<file path="src/rtl/core_itlb_lookup_responder.sv">
// Fetch-side TLB lookup responder: fully-associative LA32 TLB array with TLBWR/TLBFILL writes and INVTLB invalidation.
// Latency: one cycle from request accept to registered result; one lookup per cycle when the consumer keeps up.
// Backpressure: req_ready_o drops while a result is held unconsumed or while a maintenance op occupies the cycle.
module core_itlb_lookup_responder #(
    parameter int TLB_ENTRIES = 16,
    localparam int IDX_W = $clog2(TLB_ENTRIES)
) (
    input  logic             clk,
    input  logic             rst,
    input  logic             req_valid_i,
    input  logic [19:0]      req_vppn_i,
    input  logic [9:0]       req_asid_i,
    output logic             req_ready_o,
    output logic             resp_valid_o,
    input  logic             resp_ready_i,
    output logic             resp_found_o,
    output logic [IDX_W-1:0] resp_index_o,
    output logic [19:0]      resp_ppn_o,
    output logic [5:0]       resp_ps_o,
    output logic [1:0]       resp_plv_o,
    output logic [1:0]       resp_mat_o,
    output logic             resp_d_o,
    output logic             resp_v_o,
    input  logic             flush_i,
    input  logic             wr_en_i,
    input  logic [IDX_W-1:0] wr_index_i,
    input  logic [18:0]      wr_vppn_i,
    input  logic [9:0]       wr_asid_i,
    input  logic [5:0]       wr_ps_i,
    input  logic             wr_e_i,
    input  logic [31:0]      wr_elo0_i,
    input  logic [31:0]      wr_elo1_i,
    input  logic             inv_valid_i,
    input  logic [4:0]       inv_op_i,
    input  logic [9:0]       inv_asid_i,
    input  logic [18:0]      inv_vppn_i
);

    typedef struct packed {
        logic        e;
        logic [18:0] vppn;
        logic [9:0]  asid;
        logic [5:0]  ps;
        logic        g;
        logic [19:0] ppn0;
        logic [19:0] ppn1;
        logic [1:0]  plv0;
        logic [1:0]  plv1;
        logic [1:0]  mat0;
        logic [1:0]  mat1;
        logic        d0;
        logic        d1;
        logic        v0;
        logic        v1;
    } tlb_entry_t;

    tlb_entry_t tlb_q [TLB_ENTRIES];
    tlb_entry_t wr_entry;
    tlb_entry_t sel;

    logic [TLB_ENTRIES-1:0] hit;
    logic [TLB_ENTRIES-1:0] inv_hit;
    logic                   lk_found;
    logic [IDX_W-1:0]       lk_index;
    logic                   lk_odd;
    logic [19:0]            lk_ppn_raw;
    logic                   accept;

    // ELO reserved bits carry no meaning here.
    logic unused_elo;
    assign unused_elo = ^{wr_elo0_i[31:28], wr_elo0_i[7], wr_elo1_i[31:28], wr_elo1_i[7]};

    assign req_ready_o = !wr_en_i && !inv_valid_i && (!resp_valid_o || resp_ready_i);
    assign accept      = req_valid_i && req_ready_o;

    assign wr_entry = '{e: wr_e_i, vppn: wr_vppn_i, asid: wr_asid_i, ps: wr_ps_i,
                        g: wr_elo0_i[6] & wr_elo1_i[6],
                        ppn0: wr_elo0_i[27:8], ppn1: wr_elo1_i[27:8],
                        plv0: wr_elo0_i[3:2], plv1: wr_elo1_i[3:2],
                        mat0: wr_elo0_i[5:4], mat1: wr_elo1_i[5:4],
                        d0: wr_elo0_i[1], d1: wr_elo1_i[1],
                        v0: wr_elo0_i[0], v1: wr_elo1_i[0]};

    // Per-entry lookup match; page sizes other than 4KB/4MB never match.
    always_comb begin
        hit = '0;
        for (int i = 0; i < TLB_ENTRIES; i++) begin
            hit[i] = tlb_q[i].e && (tlb_q[i].g || tlb_q[i].asid == req_asid_i) &&
                     ((tlb_q[i].ps == 6'd12) ? (tlb_q[i].vppn == req_vppn_i[19:1]) :
                      (tlb_q[i].ps == 6'd22) ? (tlb_q[i].vppn[18:10] == req_vppn_i[19:11]) : 1'b0);
        end
    end

    // Priority select: scanning downward leaves the lowest matching index.
    always_comb begin
        lk_found = 1'b0;
        lk_index = '0;
        for (int i = TLB_ENTRIES - 1; i >= 0; i--) begin
            if (hit[i]) begin
                lk_found = 1'b1;
                lk_index = i[IDX_W-1:0];
            end
        end
    end

    assign sel        = tlb_q[lk_index];
    assign lk_odd     = (sel.ps == 6'd12) ? req_vppn_i[0] : req_vppn_i[10];
    assign lk_ppn_raw = lk_odd ? sel.ppn1 : sel.ppn0;

    // INVTLB selection per entry; va match follows each entry's own page size.
    always_comb begin
        inv_hit = '0;
        for (int i = 0; i < TLB_ENTRIES; i++) begin
            logic asid_m;
            logic va_m;
            asid_m = (tlb_q[i].asid == inv_asid_i);
            va_m   = (tlb_q[i].ps == 6'd12) ? (tlb_q[i].vppn == inv_vppn_i) :
                     (tlb_q[i].ps == 6'd22) ? (tlb_q[i].vppn[18:10] == inv_vppn_i[18:10]) : 1'b0;
            case (inv_op_i)
                5'd0, 5'd1: inv_hit[i] = 1'b1;
                5'd2:       inv_hit[i] = tlb_q[i].g;
                5'd3:       inv_hit[i] = !tlb_q[i].g;
                5'd4:       inv_hit[i] = !tlb_q[i].g && asid_m;
                5'd5:       inv_hit[i] = !tlb_q[i].g && asid_m && va_m;
                5'd6:       inv_hit[i] = (tlb_q[i].g || asid_m) && va_m;
                default:    inv_hit[i] = 1'b0;
            endcase
        end
    end

    // Array update: invalidate first, then the write so a written entry survives.
    always_ff @(posedge clk) begin
        if (rst) begin
            for (int i = 0; i < TLB_ENTRIES; i++) tlb_q[i] <= '0;
        end else begin
            for (int i = 0; i < TLB_ENTRIES; i++) begin
                if (inv_valid_i && inv_hit[i]) tlb_q[i].e <= 1'b0;
            end
            if (wr_en_i) tlb_q[wr_index_i] <= wr_entry;
        end
    end

    // Result register: flush wins over a same-cycle accept; data held until consumed.
    always_ff @(posedge clk) begin
        if (rst) begin
            resp_valid_o <= 1'b0;
            resp_found_o <= 1'b0;
            resp_index_o <= '0;
            resp_ppn_o   <= '0;
            resp_ps_o    <= '0;
            resp_plv_o   <= '0;
            resp_mat_o   <= '0;
            resp_d_o     <= 1'b0;
            resp_v_o     <= 1'b0;
        end else if (flush_i) begin
            resp_valid_o <= 1'b0;
        end else if (accept) begin
            resp_valid_o <= 1'b1;
            resp_found_o <= lk_found;
            resp_index_o <= lk_found ? lk_index : '0;
            resp_ps_o    <= lk_found ? sel.ps : 6'd0;
            resp_plv_o   <= !lk_found ? 2'd0 : (lk_odd ? sel.plv1 : sel.plv0);
            resp_mat_o   <= !lk_found ? 2'd0 : (lk_odd ? sel.mat1 : sel.mat0);
            resp_d_o     <= lk_found && (lk_odd ? sel.d1 : sel.d0);
            resp_v_o     <= lk_found && (lk_odd ? sel.v1 : sel.v0);
            if (!lk_found)
                resp_ppn_o <= '0;
            else if (sel.ps == 6'd22)
                resp_ppn_o <= {lk_ppn_raw[19:10], req_vppn_i[9:0]};
            else
                resp_ppn_o <= lk_ppn_raw;
        end else if (resp_ready_i) begin
            resp_valid_o <= 1'b0;
        end
    end

endmodule

</file>
<file path="config.mk">
export PLATFORM = ihp-sg13g2
export DESIGN_NAME = core_itlb_lookup_responder
export DESIGN_NICKNAME = d
export VERILOG_FILES = /design/src/rtl/core_itlb_lookup_responder.sv
export SDC_FILE = /design/constraint.sdc
export NUM_CORES = 2
export LEC_CHECK = 0
export ABC_CLOCK_PERIOD_IN_PS = 4600
export BUFFER_PORTS_ARGS = -buffer_cell sg13g2_buf_4
export CORE_MARGIN = 20
export CORE_UTILIZATION = 35
export CTS_CLUSTER_DIAMETER = 200
export CTS_CLUSTER_SIZE = 8
export DETAILED_ROUTE_END_ITERATION = 10
export GPL_TIMING_DRIVEN = 0
export PLACE_DENSITY = 0.51
export SETUP_SLACK_MARGIN = 0.05
export SLEW_MARGIN = 20
export SYNTH_ARGS = -nofsm -noshare
export SYNTH_HDL_FRONTEND = slang
export SYNTH_SLANG_ARGS = --single-unit
</file>
<file path="constraint.sdc">
create_clock -name clk -period 4.6 [get_ports clk]
set_clock_uncertainty 0.05 [all_clocks]
set_input_delay 0.46 -clock clk [delete_from_list [all_inputs] [get_ports clk]]
set_output_delay 0.46 -clock clk [all_outputs]
set_load 0.005 [all_outputs]
</file>
==> metrics.txt <==
hold depth 3; row count 172; DR pass1 iterations 5; # DRC 0; Tot Pwr 31.2 mW; total CTS buffers 232; status finished with violations; GRT Overall Usage 0.146; final wirelength 567000 µm; RSZ-0062 raised after global routing false; DR WL/cell 50.0 µm; worst setup margin -0.00230 ns; largest net degree at the start of global routing 17; number of port buffers 45; fillers 26000; Synth top cells by count 1481 x o21ai_1, 1458 x dfrbpq_1, 1455 x nand2_1; full die area 484000 µm²; cell count after placement 11000; layout cell share with drive strength beyond 1 0.0445; Die H 695 µm; final-report max-slew violation count 0; failing checks max-capacitance violations, max-fanout violations, negative setup slack; Worst Hold Class in -> reg; total number of vias 74800; TritonCTS clock tree built; first-pass GRT wire length 742000 µm; critical-path maximum fanout 8; Mapped Avg Cell Area 17.0 µm²; PwrDens 175 nW/µm²; DR WL Metal3 255000 µm; Clk Latency, worst-skew pair 0.46 ns; gp weighted congestion 0.505; # Taps 0; vias in the first global route 71300; Initial Util 0.353; sequential-to-total area share from yosys stat 0.475; ANT nets after route 0; P_sw 5.51 mW; Syn-to-layout area delta 18.5%; die width 695 µm; H-tree Lvls 5; max frequency 217 MHz; top-area cell type share of the netlist area 0.475; part of the cycle the worst path needs 1.00; clk slew on worst S/H paths 0.02 ns; clock root buffer buf_16; Worst Reg-to-Reg Cells 19; I/O pin count 214; WS Path Type in -> reg; hold_sp flush_i; Synth area leader dfrbpq_1; Total Nets Final 11500; Combinational Power Share 0.057; CORE AREA 426000 µm²; Worst R2R Setup Slack 0.22 ns; pre-CTS WS -1.13 ns; max-fanout violation count 13; MaxCap Viol Count 1; setup violators final 1; Crit Reg-Reg Startpoint tlb_q[8][85]; slew margin rel. 0.491; Yosys cell types 42; Final min period 4.60 ns; post-synthesis register bit count 1458; Final HPWL DP 450000 µm; GRT overflow 0; Clk network pwr share 0.384; Metal4 Wirelength 45400 µm; Top FF cell, synth dfrbpq_1; Starting DRT DRC Count 6809; Mapped Area 150000 µm²; critical path required time 4.87 ns; register share of total power 0.559; Hold Fails Final Rpt 0; CP Launch Type primary input; Worst-Margin Slew 1.28 ns; Cell Count, Final, Fillers Out 11300; CP Capture Type register; clk sinks 1458; antenna violations before repair 41; Worst Hold End resp_valid_o; Critical R2R Capture resp_ppn_o[6]; vias per cell 6.59; sw frac 0.176; Data arrival, critical path 4.87 ns; crit path launch req_asid_i[5]; wire length on Metal2 264000 µm; P_leak 16400 nW; Mapped Cells 8860; P_int 25.7 mW; Max rail drop VDD 0.00681 V; clk buf depth 4; cell with the most instances after synthesis o21ai_1; Synth area leaders dfrbpq_1 48%, o21ai_1 8.9%, nand2b_1 8.6%; YS warnings 1
-- cell families (layout without fill, tap and decap cells) --
| family | Yosys count | in the layout | synth area share |
|---|---|---|---|
| simple gates | 3504 | 3504 | 0.199 |
| compound gates | 1588 | 1588 | 0.0975 |
| flops | 1458 | 1458 | 0.475 |
| buf+inv | 1067 | 2040 | 0.0660 |
| xor+xnor | 945 | 945 | 0.0912 |
| mux | 296 | 296 | 0.0706 |
| other cells | 2 | 1514 | 0.0000965 |
-- critical path, stage by stage --
cell      delay, ns
buf_16         0.07
buf_8          0.08
buf_1          0.35
xor2_1         0.15
nor4_1         0.21
nand4_1        0.41
a221oi_1       0.31
nor4_2         0.14
o21ai_1        0.16
buf_8          0.16
a21o_2         0.11
buf_8          0.07
buf_8          0.06
buf_2          0.19
buf_2          0.20
buf_1          0.30
buf_2          0.37
buf_2          0.38
mux4_1         0.36
inv_1          0.05
mux2_1         0.16
o21ai_1        0.08
-- metrics by stage --
stage               hold slack (ns)  area (µm²)  TNS (ns)  utilization
floorplan                     0.220      161000         0            -
global placement              0.229      162000         0        0.379
detailed placement            0.234      166000    -23.64        0.390
CTS                         0.00116      178000         0        0.417
global route                0.00941      178000         0        0.418
finish                        0.182      178000  -0.00230        0.418
-- placed cells by master, fill, tap and decap left out, types with 2 or more instances in the layout --
| cell type | n |
|---|---|
| or4_1 | 29 |
| nor3_1 | 32 |
| o21ai_1 | 1481 |
| nor4_2 | 18 |
| xor2_1 | 705 |
| dfrbpq_1 | 1457 |
| a221oi_1 | 32 |
| buf_1 | 1478 |
| nor2_2 | 3 |
| or2_1 | 9 |
| buf_16 | 276 |
| buf_4 | 83 |
| nand2b_1 | 1431 |
| buf_8 | 52 |
| a21oi_1 | 49 |
| and2_1 | 33 |
| tiehi | 1458 |
| nor4_1 | 155 |
| nand3b_1 | 10 |
| inv_1 | 81 |
| xnor2_1 | 240 |
| mux2_1 | 31 |
| nand3_1 | 86 |
| buf_2 | 58 |
| nor2b_1 | 39 |
| a22oi_1 | 13 |
| dlygate4sd3_1 | 12 |
| a21oi_2 | 3 |
| and3_1 | 7 |
| and4_1 | 11 |
| mux4_1 | 263 |
| nand4_1 | 108 |
| nand2_1 | 1455 |
| nor2_1 | 71 |
| antennanp | 54 |
| tielo | 2 |
| or3_1 | 2 |
| mux2_2 | 2 |
| a21o_1 | 9 |
-- power groups by stage --
| stage | clock, mW | sequential [mW] | combinational [mW] |
|---|---|---|---|
| 3_3_place_gp | 0 | 17.6 | 1.59 |
| 5_1_grt | 12.3 | 17.5 | 1.89 |
| 3_5_place_dp | 0 | 17.6 | 1.71 |
| 4_1_cts | 11.9 | 17.4 | 1.72 |
| 6_report | 12.0 | 17.4 | 1.78 |
| 2_1_floorplan | 0 | 17.6 | 1.06 |
-- timing repair --
item | in CTS | in global routing
hold buffers | 12 | 0
setup buffers | 10 | 6
setup endpoints to repair | 24 | 24
pin swaps | 16 | 14
endpoints found under the hold margin | 60 | 0
cloned | 0 | 0
resized for setup | 20 | 24
-- routing by layer --
layer,track usage,part of all wire
Metal3,0.239,0.45
Metal5,0.00187,0.0050
Metal4,0.0216,0.080
Metal2,0.330,0.46
-- how the worst max path moves through the flow --
stage	slack (ns)	endpoint	cells after the start
6_report	-0.002	resp_ppn_o[11]	22
5_1_grt	0.06	resp_plv_o[0]	21
4_1_cts	0.05	resp_ppn_o[6]	22
3_5_place_dp	-1.13	resp_mat_o[1]	22
3_3_place_gp	0.08	resp_mat_o[0]	21
2_1_floorplan	1.67	resp_mat_o[0]	20
-- area by class of cell --
type                       count  area [µm²]  area share
clock buffer                 242       11000      0.0616
timing repair buffer         731        5930      0.0333
tie                         1460       10600      0.0595
sequential                  1458       71400       0.401
multi-input combinational   6333       69000       0.387
inverter                      81         441     0.00247
buffer                       986        9490      0.0533
antenna                       54         294     0.00165
-- registers in the layout, indices dropped and copies added (netlist names), 2 cells and up --
| register | flops |
|---|---|
| tlb_q | 1424 |
| resp_ppn_o | 20 |
| resp_index_o | 4 |
| resp_ps_o | 3 |
| resp_mat_o | 2 |
| resp_plv_o | 2 |
No activity file was read; power rests on OpenSTA's default activity.
